--- src/rtl/match_prio_enc_if.sv ---
// Handshake bundle between the TCAM match stage and the priority encoder.
// Upstream and result sides are grouped so the encoder sees a single port.
interface match_prio_enc_if #(
    parameter int TCAM_DEPTH = 16,
    parameter int ADDR_WIDTH = 10
);
    logic [TCAM_DEPTH-1:0] match_line;
    logic                  match_valid;
    logic                  match_ready;
    logic [ADDR_WIDTH-1:0] result_addr;
    logic                  result_hit;
    logic                  result_valid;
    logic                  result_ready;

    modport master (
        output match_line, match_valid, result_ready,
        input  match_ready, result_addr, result_hit, result_valid
    );

    modport slave (
        input  match_line, match_valid, result_ready,
        output match_ready, result_addr, result_hit, result_valid
    );
endinterface

--- src/rtl/match_prio_enc.sv ---
// Segmented priority encoder for a TCAM match line: scans SEG_WIDTH bits per cycle
// and reports the lowest-index set bit, stopping at the first segment that hits.
module match_prio_enc #(
    parameter int TCAM_DEPTH = 16,
    parameter int SEG_WIDTH  = 8,
    parameter int ADDR_WIDTH = 10
) (
    input  logic                clk,
    input  logic                rst,
    match_prio_enc_if.slave     bus
);
    localparam int NUM_SEG   = (TCAM_DEPTH + SEG_WIDTH - 1) / SEG_WIDTH;
    localparam int PAD_WIDTH = NUM_SEG * SEG_WIDTH;
    localparam int SEG_IDX_W = (NUM_SEG > 1) ? $clog2(NUM_SEG) : 1;
    localparam int SEG_BIT_W = (SEG_WIDTH > 1) ? $clog2(SEG_WIDTH) : 1;

    if (ADDR_WIDTH < $clog2(TCAM_DEPTH)) begin : g_addr_width_check
        $error("match_prio_enc: ADDR_WIDTH too small for TCAM_DEPTH");
    end

    typedef enum logic [1:0] {IDLE, SCAN, OUT} state_e;

    state_e                state_q,   state_d;
    logic [SEG_IDX_W-1:0]  seg_idx_q, seg_idx_d;
    logic [PAD_WIDTH-1:0]  line_q,    line_d;
    logic [ADDR_WIDTH-1:0] addr_q,    addr_d;
    logic                  hit_q,     hit_d;

    logic [SEG_WIDTH-1:0]  seg;
    logic [SEG_BIT_W-1:0]  low_bit;
    logic [ADDR_WIDTH-1:0] hit_addr;
    logic                  last_seg;

    // Lowest set bit in the current segment: descending loop so the smallest index wins.
    always_comb begin
        // NOTE: every combinational output gets a default first so no path leaves it unassigned (no latch).
        seg     = line_q[seg_idx_q*SEG_WIDTH +: SEG_WIDTH];
        low_bit = '0;
        for (int i = SEG_WIDTH - 1; i >= 0; i--) begin
            if (seg[i]) low_bit = SEG_BIT_W'(i);
        end
        hit_addr = ADDR_WIDTH'(seg_idx_q) * ADDR_WIDTH'(SEG_WIDTH) + ADDR_WIDTH'(low_bit);
        last_seg = (seg_idx_q == SEG_IDX_W'(NUM_SEG - 1));
    end

    always_comb begin
        state_d   = state_q;
        seg_idx_d = seg_idx_q;
        line_d    = line_q;
        addr_d    = addr_q;
        hit_d     = hit_q;
        case (state_q)
            IDLE: begin
                if (bus.match_valid) begin
                    line_d    = PAD_WIDTH'(bus.match_line);
                    seg_idx_d = '0;
                    state_d   = SCAN;
                end
            end
            SCAN: begin
                if (|seg) begin
                    addr_d  = hit_addr;
                    hit_d   = 1'b1;
                    state_d = OUT;
                end else if (last_seg) begin
                    addr_d  = '0;
                    hit_d   = 1'b0;
                    state_d = OUT;
                end else begin
                    seg_idx_d = seg_idx_q + SEG_IDX_W'(1);
                end
            end
            OUT: begin
                if (bus.result_ready) state_d = IDLE;
            end
            default: state_d = IDLE;
        endcase
    end

    always_ff @(posedge clk) begin
        // NOTE: sequential state uses non-blocking assignments so all flops update from pre-edge values.
        if (rst) begin
            state_q   <= IDLE;
            seg_idx_q <= '0;
            line_q    <= '0;
            addr_q    <= '0;
            hit_q     <= 1'b0;
        end else begin
            state_q   <= state_d;
            seg_idx_q <= seg_idx_d;
            line_q    <= line_d;
            addr_q    <= addr_d;
            hit_q     <= hit_d;
        end
    end

    // Outputs come straight from flops or the state register only.
    assign bus.match_ready  = (state_q == IDLE);
    assign bus.result_valid = (state_q == OUT);
    assign bus.result_addr  = addr_q;
    assign bus.result_hit   = hit_q;
endmodule
--- src/flat_wrapper.sv ---
// flat-port wrapper written by rule: the top's interface ports become plain ports
module match_prio_enc_flat 
#(
    parameter int TCAM_DEPTH = 16,
    parameter int SEG_WIDTH  = 8,
    parameter int ADDR_WIDTH = 10
)
  (clk, rst, bus_match_line, bus_match_valid, bus_result_ready, bus_match_ready, bus_result_addr, bus_result_hit, bus_result_valid);
  match_prio_enc_if #(.TCAM_DEPTH(TCAM_DEPTH), .ADDR_WIDTH(ADDR_WIDTH)) bus_i ();
  input  logic clk;
  input  logic rst;
  input wire logic [$bits(bus_i.match_line)-1:0] bus_match_line;
  input wire logic [$bits(bus_i.match_valid)-1:0] bus_match_valid;
  input wire logic [$bits(bus_i.result_ready)-1:0] bus_result_ready;
  output wire logic [$bits(bus_i.match_ready)-1:0] bus_match_ready;
  output wire logic [$bits(bus_i.result_addr)-1:0] bus_result_addr;
  output wire logic [$bits(bus_i.result_hit)-1:0] bus_result_hit;
  output wire logic [$bits(bus_i.result_valid)-1:0] bus_result_valid;
  assign bus_i.match_line = bus_match_line;
  assign bus_i.match_valid = bus_match_valid;
  assign bus_i.result_ready = bus_result_ready;
  assign bus_match_ready = bus_i.match_ready;
  assign bus_result_addr = bus_i.result_addr;
  assign bus_result_hit = bus_i.result_hit;
  assign bus_result_valid = bus_i.result_valid;
  match_prio_enc #(.TCAM_DEPTH(TCAM_DEPTH), .SEG_WIDTH(SEG_WIDTH), .ADDR_WIDTH(ADDR_WIDTH)) u_core (.clk(clk), .rst(rst), .bus(bus_i));
endmodule
--- config.mk ---
export PLATFORM = asap7
export DESIGN_NAME = match_prio_enc_flat
export DESIGN_NICKNAME = d
export VERILOG_FILES = /design/src/rtl/match_prio_enc_if.sv /design/src/rtl/match_prio_enc.sv /design/src/flat_wrapper.sv
export SDC_FILE = /design/constraint.sdc
export NUM_CORES = 1
export LEC_CHECK = 0
export BUFFER_PORTS_ARGS = -buffer_cell BUFx3_ASAP7_75t_R
export CORE_MARGIN = 0.5
export CORE_UTILIZATION = 40
export CORNER = TC
export CTS_CLUSTER_SIZE = 14
export DETAILED_ROUTE_END_ITERATION = 10
export HOLD_SLACK_MARGIN = 3.0
export PLACE_DENSITY = 0.75
export SYNTH_ARGS = -nofsm -noshare
export SYNTH_HDL_FRONTEND = slang
export SYNTH_SLANG_ARGS = --single-unit
--- constraint.sdc ---
# times in ps, capacitances in fF
create_clock -name clk -period 747 [get_ports clk]
set_input_delay 37.35 -clock clk [delete_from_list [all_inputs] [get_ports clk]]
set_output_delay 37.35 -clock clk [all_outputs]
set_load 2 [all_outputs]
--- asap7_excerpts/config.mk ---
# Excerpt of asap7/config.mk
# A value set with ?= is a default, which the design's own settings replace.
export DONT_USE_CELLS          = *x1p*_ASAP7* *xp*_ASAP7*
export DONT_USE_CELLS          += SDF* ICG*
export PLACE_DENSITY ?= 0.60
export MIN_ROUTING_LAYER       ?= M2
export MIN_CLK_ROUTING_LAYER   ?= M4
export MAX_ROUTING_LAYER       ?= M7
--- asap7_excerpts/tech.lef ---
# Excerpt of asap7/lef/asap7_tech_1x_201209.lef
LAYER M2
  TYPE ROUTING ;
  DIRECTION HORIZONTAL ;
  WIDTH 0.018 ;
  PITCH 0.045 0.036 ;
END M2
LAYER M3
  TYPE ROUTING ;
  DIRECTION VERTICAL ;
  PITCH 0.036 ;
  WIDTH 0.018 ;
END M3
LAYER M4
  TYPE ROUTING ;
  DIRECTION HORIZONTAL ;
  PITCH 0.048 ;
  WIDTH 0.024 ;
END M4
LAYER M5
  TYPE ROUTING ;
  DIRECTION VERTICAL ;
  PITCH 0.048 ;
  WIDTH 0.024 ;
END M5
LAYER M6
  TYPE ROUTING ;
  DIRECTION HORIZONTAL ;
  PITCH 0.064 ;
  WIDTH 0.032 ;
END M6
LAYER M7
  TYPE ROUTING ;
  DIRECTION VERTICAL ;
  PITCH 0.064 ;
  WIDTH 0.032 ;
  TYPE ROUTING ;
  DIRECTION VERTICAL ;
END M7
# Excerpt of asap7/lef/asap7sc7p5t_28_R_1x_220121a.lef
SITE asap7sc7p5t
  CLASS CORE ;
  SIZE 0.054 BY 0.270 ;
END asap7sc7p5t
--- asap7_excerpts/setRC.tcl ---
# Excerpt of asap7/setRC.tcl
# kohm/um and fF/um, for estimates until the routed wires are extracted.
set_layer_rc -layer M2 -resistance 4.62311E-02 -capacitance 1.84542E-01
set_layer_rc -layer M3 -resistance 3.63251E-02 -capacitance 1.53955E-01
set_layer_rc -layer M4 -resistance 2.03083E-02 -capacitance 1.89434E-01
set_layer_rc -layer M5 -resistance 1.93005E-02 -capacitance 1.71593E-01
set_layer_rc -layer M6 -resistance 1.18619E-02 -capacitance 1.76146E-01
set_layer_rc -layer M7 -resistance 1.25311E-02 -capacitance 1.47030E-01
set_wire_rc -signal -resistance 3.23151E-02 -capacitance 1.73323E-01
set_wire_rc -clock -resistance 5.13971E-02 -capacitance 1.44549E-01
--- asap7_excerpts/cells.lib ---
/* An excerpt, not the whole library; the values are those that the flow read. Cells: for some kinds
   of gate, the type with the most total area after synthesis of run 1. Some cells of the worst
   setup path after layout of run 1 are included. Some of that path's arcs have their delay table,
   in full. Of an arc's conditions, only those that set its delay on the path are kept. All files
   have the units and conditions of the first. Other cells, attributes and tables are omitted. */
/* asap7/lib/NLDM/asap7sc7p5t_AO_RVT_TT_nldm_211120.lib.gz */
library (asap7sc7p5t_AO_RVT_TT_nldm_211120) {
  delay_model : table_lookup;
  capacitive_load_unit (1,ff);
  leakage_power_unit : "1pW";
  time_unit : "1ps";
  voltage_unit : "1V";
  nom_temperature : 25;
  nom_voltage : 0.7;
  operating_conditions (PVT_0P7V_25C) {
    process : 1;
    temperature : 25;
    voltage : 0.7;
  }
  lu_table_template (delay_template_7x7_x1) {
    variable_1 : input_net_transition;
    variable_2 : total_output_net_capacitance;
  }
  cell (AO21x1_ASAP7_75t_R) {
    area : 0.08748;
    leakage_power () {
      value : 121.333;
    }
    pin (Y) {
      direction : output;
      function : "(A1 * A2) + (B)";
    }
    pin (A1) {
      direction : input;
      capacitance : 0.556025;
    }
    pin (A2) {
      direction : input;
      capacitance : 0.57002;
    }
    pin (B) {
      direction : input;
      capacitance : 0.570737;
    }
  }
  cell (AO32x1_ASAP7_75t_R) {
    area : 0.11664;
    pin (Y) {
      direction : output;
      function : "(A1 * A2 * A3) + (B1 * B2)";
      timing () {
        related_pin : "B1";
        timing_sense : positive_unate;
        timing_type : combinational;
        when : "(A1 * A2 * !A3 * B2)";
        cell_rise (delay_template_7x7_x1) {
          index_1 ("5, 10, 20, 40, 80, 160, 320");
          index_2 ("0.72, 1.44, 2.88, 5.76, 11.52, 23.04, 46.08");
          values ( \
            "22.8149, 26.7738, 33.4418, 45.3879, 68.2993, 113.722, 204.447", \
            "24.3975, 28.3548, 35.023, 46.9816, 69.9003, 115.316, 206.045", \
            "27.4928, 31.416, 38.1013, 50.0674, 72.9911, 118.434, 209.165", \
            "33.0769, 37.0781, 43.7982, 55.8024, 78.7495, 124.196, 214.93", \
            "40.7469, 44.8893, 51.7971, 64.0527, 87.1666, 132.56, 223.269", \
            "51.1374, 55.6037, 62.7377, 75.0763, 98.302, 144.04, 234.783", \
            "64.6468, 69.7932, 77.6064, 90.3568, 113.556, 159.222, 250.264" \
          );
        }
      }
    }
    pin (A1) {
      direction : input;
      capacitance : 0.502399;
    }
    pin (A2) {
      direction : input;
      capacitance : 0.416872;
    }
    pin (A3) {
      direction : input;
      capacitance : 0.465327;
    }
    pin (B1) {
      direction : input;
      capacitance : 0.443051;
    }
    pin (B2) {
      direction : input;
      capacitance : 0.401133;
    }
  }
}
/* asap7/lib/NLDM/asap7sc7p5t_INVBUF_RVT_TT_nldm_220122.lib.gz */
library (asap7sc7p5t_INVBUF_RVT_TT_nldm_211120) {
  cell (BUFx2_ASAP7_75t_R) {
    area : 0.0729;
    leakage_power () {
      value : 136.426;
    }
    pin (Y) {
      direction : output;
      function : "A";
    }
    pin (A) {
      direction : input;
      capacitance : 0.534279;
    }
  }
}
/* asap7/lib/NLDM/asap7sc7p5t_OA_RVT_TT_nldm_211120.lib.gz */
library (asap7sc7p5t_OA_RVT_TT_nldm_211120) {
  cell (OA211x2_ASAP7_75t_R) {
    area : 0.11664;
    leakage_power () {
      value : 158.446;
    }
    pin (Y) {
      direction : output;
      function : "(A1 * B * C) + (A2 * B * C)";
    }
    pin (A1) {
      direction : input;
      capacitance : 0.488092;
    }
    pin (A2) {
      direction : input;
      capacitance : 0.516908;
    }
    pin (B) {
      direction : input;
      capacitance : 0.393812;
    }
    pin (C) {
      direction : input;
      capacitance : 0.404454;
    }
  }
}
/* asap7/lib/NLDM/asap7sc7p5t_SEQ_RVT_TT_nldm_220123.lib */
library (asap7sc7p5t_SEQ_RVT_TT_nldm_220123) {
  lu_table_template (delay_template_7x7) {
    variable_1 : input_net_transition;
    variable_2 : total_output_net_capacitance;
  }
  cell (DFFHQNx1_ASAP7_75t_R) {
    area : 0.2916;
    leakage_power () {
      value : 229.737;
    }
    pin (QN) {
      direction : output;
      function : "IQN";
      timing () {
        related_pin : "CLK";
        timing_sense : non_unate;
        timing_type : rising_edge;
        cell_fall (delay_template_7x7) {
          index_1 ("5, 10, 20, 40, 80, 160, 320");
          index_2 ("0.72, 1.44, 2.88, 5.76, 11.52, 23.04, 46.08");
          values ( \
            "45.3965, 50.6291, 58.9449, 71.3712, 92.0028, 130.155, 205.035", \
            "47.1353, 52.3665, 60.6831, 73.1098, 93.7363, 131.906, 206.78", \
            "50.4067, 55.6394, 63.9543, 76.3841, 97.0178, 135.181, 210.049", \
            "56.0443, 61.2689, 69.5821, 82.014, 102.663, 140.816, 215.688", \
            "63.7522, 69.0054, 77.3232, 89.7627, 110.403, 148.556, 223.446", \
            "74.2208, 79.4393, 87.7537, 100.194, 120.85, 159.017, 233.905", \
            "88.24, 93.4425, 101.744, 114.199, 134.848, 173.039, 247.907" \
          );
        }
      }
    }
    pin (CLK) {
      direction : input;
      capacitance : 0.474736;
    }
    pin (D) {
      direction : input;
      capacitance : 0.558822;
    }
    ff (IQN,IQNN) {
      clocked_on : "CLK";
      next_state : "!D";
    }
  }
}
/* asap7/lib/NLDM/asap7sc7p5t_SIMPLE_RVT_TT_nldm_211120.lib.gz */
library (asap7sc7p5t_SIMPLE_RVT_TT_nldm_211120) {
  lu_table_template (delay_template_7x7_x1) {
    variable_1 : input_net_transition;
    variable_2 : total_output_net_capacitance;
  }
  cell (AND2x4_ASAP7_75t_R) {
    area : 0.1458;
    pin (Y) {
      direction : output;
      function : "(A * B)";
      timing () {
        related_pin : "B";
        timing_sense : positive_unate;
        timing_type : combinational;
        cell_fall (delay_template_7x7_x1) {
          index_1 ("5, 10, 20, 40, 80, 160, 320");
          index_2 ("2.88, 5.76, 11.52, 23.04, 46.08, 92.16, 184.32");
          values ( \
            "18.3162, 21.3482, 26.6195, 36.3017, 55.1706, 92.8013, 167.824", \
            "19.9531, 23.0185, 28.2811, 37.9827, 56.8738, 94.4759, 169.524", \
            "23.5853, 26.6441, 31.7598, 41.4438, 60.4536, 98.0235, 173.079", \
            "29.9107, 33.0329, 38.357, 48.0821, 66.9339, 104.49, 179.53", \
            "38.7101, 42.114, 47.6299, 57.5061, 76.3985, 113.999, 188.973", \
            "51.1006, 54.7865, 60.7765, 70.838, 89.8479, 127.557, 202.445", \
            "68.4431, 72.7594, 79.2852, 89.8106, 108.917, 146.392, 221.453" \
          );
        }
      }
    }
    pin (A) {
      direction : input;
      capacitance : 1.02282;
    }
    pin (B) {
      direction : input;
      capacitance : 0.986417;
    }
  }
  cell (NAND2x1_ASAP7_75t_R) {
    area : 0.08748;
    leakage_power () {
      value : 91.2355;
    }
    pin (Y) {
      direction : output;
      function : "(!A) + (!B)";
    }
    pin (A) {
      direction : input;
      capacitance : 0.990183;
    }
    pin (B) {
      direction : input;
      capacitance : 0.990331;
    }
  }
}
# ---- Cells and area after synthesis of run 1, for the excerpt's cell types
# cell_type n area_um2
set synth_cells_by_type {}
lappend synth_cells_by_type {DFFHQNx1 24 6.998}
lappend synth_cells_by_type {OA211x2 21 2.449}
lappend synth_cells_by_type {NAND2x1 18 1.575}
lappend synth_cells_by_type {AO21x1 9 0.787}
lappend synth_cells_by_type {BUFx2 10 0.729}
lappend synth_cells_by_type {AO32x1 3 0.350}
lappend synth_cells_by_type {AND2x4 1 0.146}
lappend synth_cells_by_type {{types not in the excerpt (18)} 51 4.651}
lappend synth_cells_by_type {{all cells} 137 17.686}

# ---- Worst setup path after layout of run 1, arc by arc
# Loads are pin plus wire capacitance. Wire resistance can move a delay away from a plain table lookup.
dict set report layout_launch {
  path_type {reg-to-reg}
  launch_clock_arrival_ps 48.4
}
# cell_type arc edge_in_out input_wire_delay_ps input_slew_ps load_cap_fF arc_delay_ps
set layout_path_arcs {}
lappend layout_path_arcs {DFFHQNx1 {CLK -> QN} {rise -> fall} 0.0 39.0 5.53 80.3}
lappend layout_path_arcs {AND2x4 {B -> Y} {fall -> fall} 0.8 53.7 4.73 34.7}
lappend layout_path_arcs {NAND2x1 {B -> Y} {fall -> rise} 0.4 14.9 23.32 98.1}
lappend layout_path_arcs {AO32x1 {B1 -> Y} {rise -> rise} 0.8 224.9 0.59 55.8}
lappend layout_path_arcs {AND2x2 {B -> Y} {rise -> rise} 0.0 18.8 0.80 22.1}
dict set report layout_capture {
  arrival_time_ps 341.6
  t_required_ps 788.0
  setup_slack_ps 446.4
}

==> out/qor.txt, run 1 <==
Sequential Power Share: 48.1%
worst hold start: rst
critical path launch point: u_core.state_q[1]
site row count: 24
WL/cell: 1.35 um
starting density of the core: 41.4%
clock sink count: 24
DRC violations left: 0
Post-synth top flop: DFFHQNx1
Setup Viol. Count Final: 0
Synth top area share: 39.6%
Clock transition at path regs: 39 ps
layout overhead on the synthesized area: 18.7%
Final Hold Viols: 0
FF+latch count, synth: 24
final worst slack: 446 ps
Arr. time, crit path: 342 ps
hpwl dp: 217 um
clock skew: 4.82 ps
Worst path max stage delay: 98 ps
GR Overflow Total: 0
clock root buffer: BUFx2
worst-margin pin slew: 226 ps
Logic pwr share: 34.3%
Avg Inst Size Synth: 0.129 sq um
P_int: 0.0699 mW
Via density: 5.95
Core ar.: 42.7 sq um
M4 usage: 2.02%
max-slew violation count: 0
GR Layer Usage M2: 16.4%
sequential share of the synthesized area: 39.6%
Bufs and invs on worst path: 0
Tot GR Track Use: 6.63%
RR Startpoint: u_core.state_q[1]
CTS Buf Count: 3
first-pass GRT wire length: 489 um
Antenna Nets Post-Route: 0
P_leak: 17.2 nW
area leader, netlist: DFFHQNx1
most frequent cells in the layout: BUFx3, DFFHQNx1, OA211x2
min Tclk post-route: 301 ps
yosys warns: 1
Clk pwr share: 17.7%
RSZ-0062 raised after global routing: no
relative slew slack: 29.5%
Final Non-Filler Cells: 209
share of cells above drive strength 1: 42.9%
status: finished clean
cells along the critical path: AND2x4, NAND2x1, AO32x1, AND2x2
Final Power: 0.101 mW
Clock Path Buffers: 2
grt M3 use: 11.4%
Crit. End Element: register
initial drt markers: 53
Setup crit start kind: register
pre-CTS WS: 443 ps
worst min-delay path category: in2reg
commonest non-fill, non-tap cell in the layout: BUFx3
largest cells by area after synthesis: DFFHQNx1, OA211x2, NAND2x1
minimum hold slack: 6.48 ps
Yosys cell types: 25
most used routing layer: M2
Cells after Synth: 137
Sw Ratio: 30.9%
Max Cap Viol: 0
vias in the first global route: 1,162
Worst EP required: 788 ps
largest net degree at the start of global routing: 30
fin nets: 182
period utilisation layout: 40.2%
Cell Area, Synth: 17.7 sq um
setup bufs post-CTS: 0
drt pass-1 iters: 2
Worst-Skew Late Latency: 50 ps
max frequency: 3.33 GHz
Die Y: 7.65 um
full die area: 58.5 sq um
ys async rst share: 0%
CTS tree: done
die width: 7.65 um
Sw Pwr: 0.0313 mW
Placer Congestion: 0.503
Fin Setup TNS: 0 ps
PortBufs: 26
Ports: 33
peak supply drop: 0.877 mV
placed insts: 203
drt total wl: 283 um
Slowest-stage cell, CP: NAND2x1
Worst Path Max Fanout: 29
vias: 1,243
worst setup path category: reg2reg
CP delay by family, top: simple AND/OR/NAND/NOR gates
pwr/cell area: 4820 mW/mm^2
antenna cell count: 0
htree depth: 1
[cell usage after synthesis, types with 2 or more instances]
library cell,instances
AND2x2,8
AND3x1,6
AND4x1,2
AO21x1,9
AO31x2,2
AO32x1,3
AOI21x1,3
BUFx2,10
DFFHQNx1,24
INVx1,13
NAND2x1,18
NOR2x1,3
OA211x2,21
OA21x2,2
OR2x2,2
OR3x1,2
[final timing paths]
| check | endpoint | slack [ps] | cells after the start |
|---|---|---|---|
| setup / recovery | u_core.last_seg | 446 | 4 |
| hold / removal | u_core.bus.result_addr[3] | 6 | 3 |
| setup reg to reg | u_core.last_seg | 446 | 4 |
| hold reg to reg | u_core.bus.result_addr[2] | 67 | 2 |
[power by group through the flow]
stage / Combinational (mW) / Sequential, mW / Clock (mW)
CTS: 0.0348 / 0.0487 / 0.0183
global placement: 0.0342 / 0.0504 / 0
detailed placement: 0.0346 / 0.0504 / 0
finish: 0.0347 / 0.0487 / 0.0179
global route: 0.0363 / 0.0490 / 0.0194
floorplan: 0.0302 / 0.0493 / 0
[worst register-to-register path: stages (launching register included)]
cell and delay (ps):
DFFHQNx1 80, AND2x4 36, NAND2x1 99, AO32x1 57, AND2x2 22
[cells by family (layout without fill, tap and decap cells)]
| kind of cell | Yosys count | in the layout | share of synthesized area (%) |
|---|---|---|---|
| flops | 24 | 24 | 39.6 |
| compound gates | 42 | 42 | 27.9 |
| simple gates | 44 | 44 | 23.1 |
| buf+inv | 26 | 45 | 9.23 |
| other cells | 1 | 6 | 0.247 |
[sequential cells by signal (all words and copies together) (netlist names)]
| signal | cells |
|---|---|
| u_core.bus.result_addr | 4 |
| u_core.bus.result_hit | 1 |
| u_core.last_seg | 1 |
| u_core.line_q | 16 |
| u_core.state_q | 2 |
[cell type report]
type / count / area [sq um]
clock buffers: 4 / 0.335
fillers: 232 / 21.7
inverters: 13 / 0.569
multi-input cells: 86 / 9.01
flip-flops and latches: 24 / 7.00
well taps: 48 / 1.40
tie cells: 6 / 0.262
repair buffers: 28 / 2.42
[metal layers]
layer,vias to the layer above,wire length (um)
M2,653,124
M4,13,22
M5,0,10
M6,0,0
M1,514,-
M3,63,125
M7,-,0
[per-stage QoR]
| step | area, sq um | util [%] |
|---|---|---|
| 2_1_floorplan | 17.9 | - |
| 3_3_place_gp | 20.5 | 48.1 |
| 3_5_place_dp | 20.5 | 48.1 |
| 4_1_cts | 20.9 | 49.0 |
| 5_1_grt | 21.0 | 49.2 |
| 6_report | 21.0 | 49.2 |
[timing repair]
| item | CTS | global route |
|---|---|---|
| resized for setup | 0 | 0 |
| setup endpoints to repair | 0 | 0 |
| hold endpoints to repair | 2 | 1 |
| hold buffers | 1 | 1 |
(Power assumes the default switching activity.)
==> run 2: changes to the inputs <==
==> constraint.sdc (replaced) <==
# times in ps, capacitances in fF
create_clock -name clk -period 310 [get_ports clk]
set_input_delay 15.5 -clock clk [delete_from_list [all_inputs] [get_ports clk]]
set_output_delay 15.5 -clock clk [all_outputs]
set_load 2 [all_outputs]
==> run 2 against run 1 <==
  * Sequential power is 140% higher
  * Highest routed layer unchanged
  * Largest cell class unchanged
  * Design area grew 8.5%
  * Final cell count up 11%
  * Critical path depth up 2
  * Utilization grew 4.2 points
==> out/qor.txt, run 2 (same netlist as run 1, synthesis figures left out) <==
status: finished clean (unchanged)
first-pass GRT wire length: 539 um (was 489 um)
Core ar.: 42.7 sq um (unchanged)
Sequential Power Share: 46.7% (was 48.1%)
commonest non-fill, non-tap cell in the layout: BUFx3 (unchanged)
largest net degree at the start of global routing: 29 (was 30)
fill count: 230 (was 232)
drt total wl: 307 um (was 283 um)
Sw Pwr: 0.0777 mW (was 0.0313 mW)
fin nets: 206 (was 182)
Logic pwr share: 35.8% (was 34.3%)
antenna cell count: 0 (unchanged)
Fin Setup TNS: 0 ps (unchanged)
period utilisation layout: 85.3% (was 40.2%)
CTS tree: done (unchanged)
Slowest-stage cell, CP: DFFHQNx1 (was NAND2x1)
DRC violations left: 0 (unchanged)
Worst path max stage delay: 69 ps (was 98 ps)
worst-margin pin slew: 138 ps (was 226 ps)
RSZ-0062 raised after global routing: no (unchanged)
Clk pwr share: 17.5% (was 17.7%)
WL/cell: 1.32 um (was 1.35 um)
Largest register FFs: 16 (unchanged)
Setup Viol. Count Final: 0 (unchanged)
Ports: 33 (unchanged)
Worst-Skew Late Latency: 50 ps (about the same)
CTS Buf Count: 3 (unchanged)
max frequency: 3.78 GHz (was 3.33 GHz)
most frequent cells in the layout: BUFx3, BUFx2, DFFHQNx1 (was BUFx3, DFFHQNx1, OA211x2)
P_leak: 19.0 nW (was 17.2 nW)
Final Hold Viols: 0 (unchanged)
site row count: 24 (unchanged)
Die Y: 7.65 um (unchanged)
PortBufs: 26 (unchanged)
clock root buffer: BUFx2 (unchanged)
clock skew: 4.55 ps (was 4.82 ps)
GR Overflow Total: 0 (unchanged)
Antenna Nets Post-Route: 0 (unchanged)
Clock transition at path regs: 41 ps (was 39 ps)
peak supply drop: 2.08 mV (was 0.877 mV)
largest register by flop count: u_core.line_q (unchanged)
relative slew slack: 56.7% (was 29.5%)
hpwl dp: 230 um (was 217 um)
Crit. End Element: register (unchanged)
Arr. time, crit path: 304 ps (was 342 ps)
layout overhead on the synthesized area: 28.8% (was 18.7%)
Tot GR Track Use: 7.24% (was 6.63%)
Via density: 5.62 (was 5.95)
setup bufs post-CTS: 0 (unchanged)
Util after Layout: 53.3% (was 49.2%)
htree depth: 1 (unchanged)
pwr/cell area: 11,000 mW/mm^2 (was 4820 mW/mm^2)
Setup crit start kind: register (unchanged)
Worst EP required: 349 ps (was 788 ps)
initial drt markers: 30 (was 53)
Clock Path Buffers: 2 (unchanged)
worst setup path category: reg2reg (unchanged)
minimum hold slack: 6.05 ps (was 6.48 ps)
Worst Path Max Fanout: 10 (was 29)
cells along the critical path: BUFx3, AND3x1, AO21x1, AO31x2, AND3x1, AO31x2 (was AND2x4, NAND2x1, AO32x1, AND2x2)
max-slew violation count: 0 (unchanged)
die width: 7.65 um (unchanged)
P_int: 0.172 mW (was 0.0699 mW)
starting density of the core: 41.4% (unchanged)
drt pass-1 iters: 4 (was 2)
Final Non-Filler Cells: 233 (was 209)
clock sink count: 24 (unchanged)
Sw Ratio: 31.1% (was 30.9%)
full die area: 58.5 sq um (unchanged)
vias: 1,310 (was 1,243)
Placer Congestion: 0.515 (was 0.503)
min Tclk post-route: 265 ps (was 301 ps)
placed insts: 205 (was 203)
share of cells above drive strength 1: 50.3% (was 42.9%)
worst min-delay path category: in2reg (unchanged)
vias in the first global route: 1,328 (was 1,162)
Max Cap Viol: 0 (unchanged)
[run 2: changes by cell type in the layout (fill, tap and decap cells not counted)]
| cell | previous run | this run |
|---|---|---|
| BUFx3 | 26 | 28 |
| BUFx2 | 5 | 27 |
[run 2: critical path, delay by kind of cell (launching register included)]
kind / cells / cell delay [ps]
DFF: 1 / 69
and+or+nand+nor: 2 / 62
AOI/OAI and AO/OA: 3 / 89
buffers and inverters: 1 / 32
[run 2: final timing paths]
path / cells past startpoint / start / end / slack (ps)
max: 6 / u_core.last_seg / u_core.bus.result_addr[0] / 45
min: 3 / bus_match_line[12] / u_core.line_q[12] / 6
max reg2reg: 6 / u_core.last_seg / u_core.bus.result_addr[0] / 45
min reg2reg: 2 / u_core.bus.result_addr[2] / u_core.bus.result_addr[2] / 66
[run 2: layout make-up]
cell class | count | area (sq um) | share of cell area (%)
Multi-Input combinational cell | 86 | 9.01 | 39.6
Sequential cell | 24 | 7.00 | 30.7
Tie cell | 6 | 0.262 | 1.15
Timing Repair Buffer | 52 | 4.20 | 18.4
Clock buffer | 4 | 0.335 | 1.47
Inverter | 13 | 0.569 | 2.50
Tap cell | 48 | 1.40 | 6.15
[run 2: per-layer routing]
metal  track usage (%)  vias up  wire length, um  share of wire [%]
M5                2.72        0               10                3.3
M4                1.94       13               19                6.2
M1                   -      562                -                  -
M2                16.2      678              130                 42
M3                14.3       57              146                 48
M6                   0        0                0                  0
M7                   0        -                0                  0
[run 2: metrics by stage]
step | instance area (sq um) | total power [mW] | setup slack [ps]
global placement | 20.7 | 0.204 | 51.7
finish | 22.8 | 0.250 | 45.4
detailed placement | 20.7 | 0.206 | 46.0
floorplan | 17.9 | 0.192 | 61.3
global route | 22.8 | 0.259 | 36.4
CTS | 22.6 | 0.250 | 45.5
[run 2: what timing repair did]
item,4_1_cts,5_1_grt
hold endpoints to repair,18,3
resized for setup,0,0
hold buffers,21,3
[run 2: power by group through the flow]
stage / Clock, mW / Sequential (mW) / Combinational (mW)
2_1_floorplan: 0 / 0.119 / 0.0728
3_3_place_gp: 0 / 0.121 / 0.0833
3_5_place_dp: 0 / 0.121 / 0.0844
4_1_cts: 0.0440 / 0.117 / 0.0895
5_1_grt: 0.0470 / 0.118 / 0.0942
6_report: 0.0438 / 0.117 / 0.0895
==> run 3: changes to the inputs <==
--- a/config.mk
+++ b/config.mk
@@ -5,6 +5,7 @@
 export SDC_FILE = /design/constraint.sdc
 export NUM_CORES = 1
 export LEC_CHECK = 0
+export ABC_AREA = 1
 export BUFFER_PORTS_ARGS = -buffer_cell BUFx3_ASAP7_75t_R
 export CORE_MARGIN = 0.5
 export CORE_UTILIZATION = 40
@@ -12,7 +13,7 @@
 export CTS_CLUSTER_SIZE = 14
 export DETAILED_ROUTE_END_ITERATION = 10
 export HOLD_SLACK_MARGIN = 3.0
-export PLACE_DENSITY = 0.75
+export PLACE_DENSITY = 0.73
 export SYNTH_ARGS = -nofsm -noshare
 export SYNTH_HDL_FRONTEND = slang
 export SYNTH_SLANG_ARGS = --single-unit
==> run 3 against run 2 <==
  * Sequential cell count did not move
  * Via count rose by 6.4%
  * First-iteration DRC count fell by 70%
  * Critical endpoint unchanged
  * Largest cell class unchanged
  * Highest routed layer unchanged
==> out/qor.txt, run 3 <==
status: finished clean (unchanged)
Max Cap Viol: 0 (unchanged)
setup bufs post-CTS: 0 (unchanged)
GR Overflow Total: 0 (unchanged)
share of cells above drive strength 1: 53.0% (was 50.3%)
Cell Area, Synth: 21.2 sq um (was 17.7 sq um)
Synth top area share: 32.9% (was 39.6%)
RSZ-0062 raised after global routing: no (unchanged)
compound-cell area share of the yosys netlist: 28.1% (was 27.9%)
clock sink count: 24 (unchanged)
final worst slack: 37.6 ps (was 45.4 ps)
largest register by flop count: u_core.line_q (unchanged)
post-synthesis xor/xnor area fraction: 0% (unchanged)
area leader, netlist: DFFHQNx1 (unchanged)
Largest register FFs: 16 (unchanged)
fin nets: 240 (was 206)
largest cells by area after synthesis: DFFHQNx1, NAND2x2, AOI21x1 (was DFFHQNx1, OA211x2, NAND2x1)
initial drt markers: 9 (was 30)
layout overhead on the synthesized area: 27.2% (was 28.8%)
Util after Layout: 53.2% (was 53.3%)
top-count cell post-synth: DFFHQNx1 (unchanged)
sequential share of the synthesized area: 32.9% (was 39.6%)
CTS Buf Count: 3 (unchanged)
htree depth: 1 (unchanged)
largest net degree at the start of global routing: 32 (was 29)
starting density of the core: 41.8% (was 41.4%)
Crit. End Element: register (unchanged)
relative slew slack: 69.4% (was 56.7%)
Yosys cell types: 19 (was 25)
Final Non-Filler Cells: 271 (was 233)
min Tclk post-route: 272 ps (was 265 ps)
Slowest-stage cell, CP: DFFHQNx1 (unchanged)
Setup crit start kind: register (unchanged)
PortBufs: 26 (unchanged)
cells along the critical path: INVx4, NAND2x1, NAND2x2, NAND2x2, NOR2x2, NAND2x2, AOI21x1, AOI21x1, NOR2x2 (was BUFx3, AND3x1, AO21x1, AO31x2, AND3x1, AO31x2)
Antenna Nets Post-Route: 0 (unchanged)
Avg Inst Size Synth: 0.132 sq um (was 0.129 sq um)
max-slew violation count: 0 (unchanged)
Post-synth top flop: DFFHQNx1 (unchanged)
drt pass-1 iters: 2 (was 4)
vias: 1,394 (was 1,310)
# resized after CTS: 0 (unchanged)
worst min-delay path category: in2reg (unchanged)
antenna cell count: 0 (unchanged)
Ports: 33 (unchanged)
worst-margin pin slew: 98.1 ps (was 138 ps)
largest family of logic cells by synthesized area: simple AND/OR/NAND/NOR gates (was compound AO/OA/AOI/OAI gates)
pre-CTS WS: 39.0 ps (was 46.0 ps)
WL/cell: 1.10 um (was 1.32 um)
Fin Setup TNS: 0 ps (unchanged)
Simple-Gate Fraction of Synth Area: 29.4% (was 23.1%)
Worst EP required: 349 ps (about the same)
Die Y: 8.29 um (was 7.65 um)
full die area: 68.7 sq um (was 58.5 sq um)
worst setup path category: reg2reg (unchanged)
Placer Congestion: 0.482 (was 0.515)
Worst Path Max Fanout: 11 (was 10)
post-synthesis adder-cell area fraction: 0% (unchanged)
period utilisation layout: 87.9% (was 85.3%)
P_leak: 23.3 nW (was 19.0 nW)
Cells after Synth: 161 (was 137)
Arr. time, crit path: 311 ps (was 304 ps)
clock root buffer: BUFx2 (unchanged)
# hold bufs at CTS: 34 (was 21)
Final Hold Viols: 0 (unchanged)
DRC violations left: 0 (unchanged)
yosys warns: 1 (unchanged)
peak supply drop: 2.44 mV (was 2.08 mV)
vias in the first global route: 1,458 (was 1,328)
drt total wl: 298 um (was 307 um)
top cells by count, synth: DFFHQNx1, AOI21x1, NAND2x2, OA21x2, NAND2x1 (was DFFHQNx1, OA211x2, NAND2x1, INVx1, BUFx2)
Worst-Skew Late Latency: 51 ps (was 50 ps)
most frequent cells in the layout: BUFx2, BUFx3, DFFHQNx1 (was BUFx3, BUFx2, DFFHQNx1)
first-pass GRT wire length: 562 um (was 539 um)
max frequency: 3.67 GHz (was 3.78 GHz)
Core ar.: 50.8 sq um (was 42.7 sq um)
ys async rst share: 0% (unchanged)
Worst path max stage delay: 73 ps (was 69 ps)
site row count: 26 (was 24)
Clock transition at path regs: 44 ps (was 41 ps)
CTS tree: done (unchanged)
FF+latch count, synth: 24 (unchanged)
Tot GR Track Use: 6.23% (was 7.24%)
commonest non-fill, non-tap cell in the layout: BUFx2 (was BUFx3)
clock skew: 4.80 ps (was 4.55 ps)
pwr/cell area: 9150 mW/mm^2 (was 11,000 mW/mm^2)
placed insts: 233 (was 205)
Setup Viol. Count Final: 0 (unchanged)
die width: 8.29 um (was 7.65 um)
Via density: 5.14 (was 5.62)
hpwl dp: 226 um (was 230 um)
Clock Path Buffers: 2 (unchanged)
CP dominant cell by count: NAND2x2
[run 3: cell types whose count changed after synthesis, sizes merged, moves of 7 or more]
cell / previous run / this run
OA211: 21 / 0
NOR2: 3 / 10
AND2: 9 / 1
AO21: 9 / 0
AOI21: 3 / 23
NAND2: 18 / 39
OA21: 2 / 22
[run 3: where the power goes]
part           switching, mW  internal, mW
Clock                 0.0296        0.0115
Combinational         0.0499        0.0435
Sequential           0.00920         0.104
[run 3: kinds of logic after synthesis]
family | after synthesis
simple gates | 54
compound gates | 53
buf+inv | 29
flops | 24
other cells | 1
[run 3: metrics by stage]
step,hold slack (ps),area (sq um),power [mW]
4_1_cts,9.17,27.0,0.249
5_1_grt,8.64,27.0,0.256
2_1_floorplan,26.3,21.5,0.193
3_3_place_gp,41.3,24.2,0.204
6_report,9.35,27.0,0.247
3_5_place_dp,41.5,24.2,0.204
[run 3: path summary, 6_finish.rpt]
path | startpoint | endpoint | slack [ps] | depth (start not counted)
setup / recovery | u_core.last_seg | u_core.bus.result_addr[0] | 38 | 9
hold / removal | rst | u_core.state_q[0] | 9 | 3
setup reg to reg | u_core.last_seg | u_core.bus.result_addr[0] | 38 | 9
hold reg to reg | u_core.bus.result_addr[0] | u_core.bus.result_addr[0] | 68 | 3
[run 3: worst max-delay path: cells and delay by family (launching register included)]
family | cells | cell delay, ps
AND/OR/NAND/NOR | 6 | 101
AO/OA/AOI/OAI | 2 | 49
buffers and inverters | 1 | 36
flip-flops | 1 | 73
[run 3: per-layer routing]
layer / GRT usage [%] / vias up / routed length, um
M1: - / 623 / -
M6: 0 / 0 / 0
M2: 13.8 / 709 / 124
M7: 0 / - / 0
M4: 2.39 / 14 / 20
M3: 12.5 / 48 / 145
M5: 1.41 / 0 / 7
[run 3: cell type report]
| class | count | area [sq um] |
|---|---|---|
| clock buffers | 3 | 0.219 |
| inverters | 16 | 0.744 |
| tie cells | 6 | 0.262 |
| fillers | 264 | 23.8 |
| well taps | 52 | 1.52 |
| flip-flops and latches | 24 | 7.00 |
| repair buffers | 62 | 4.99 |
| multi-input cells | 107 | 12.2 |
| clock inverters | 1 | 0.0729 |
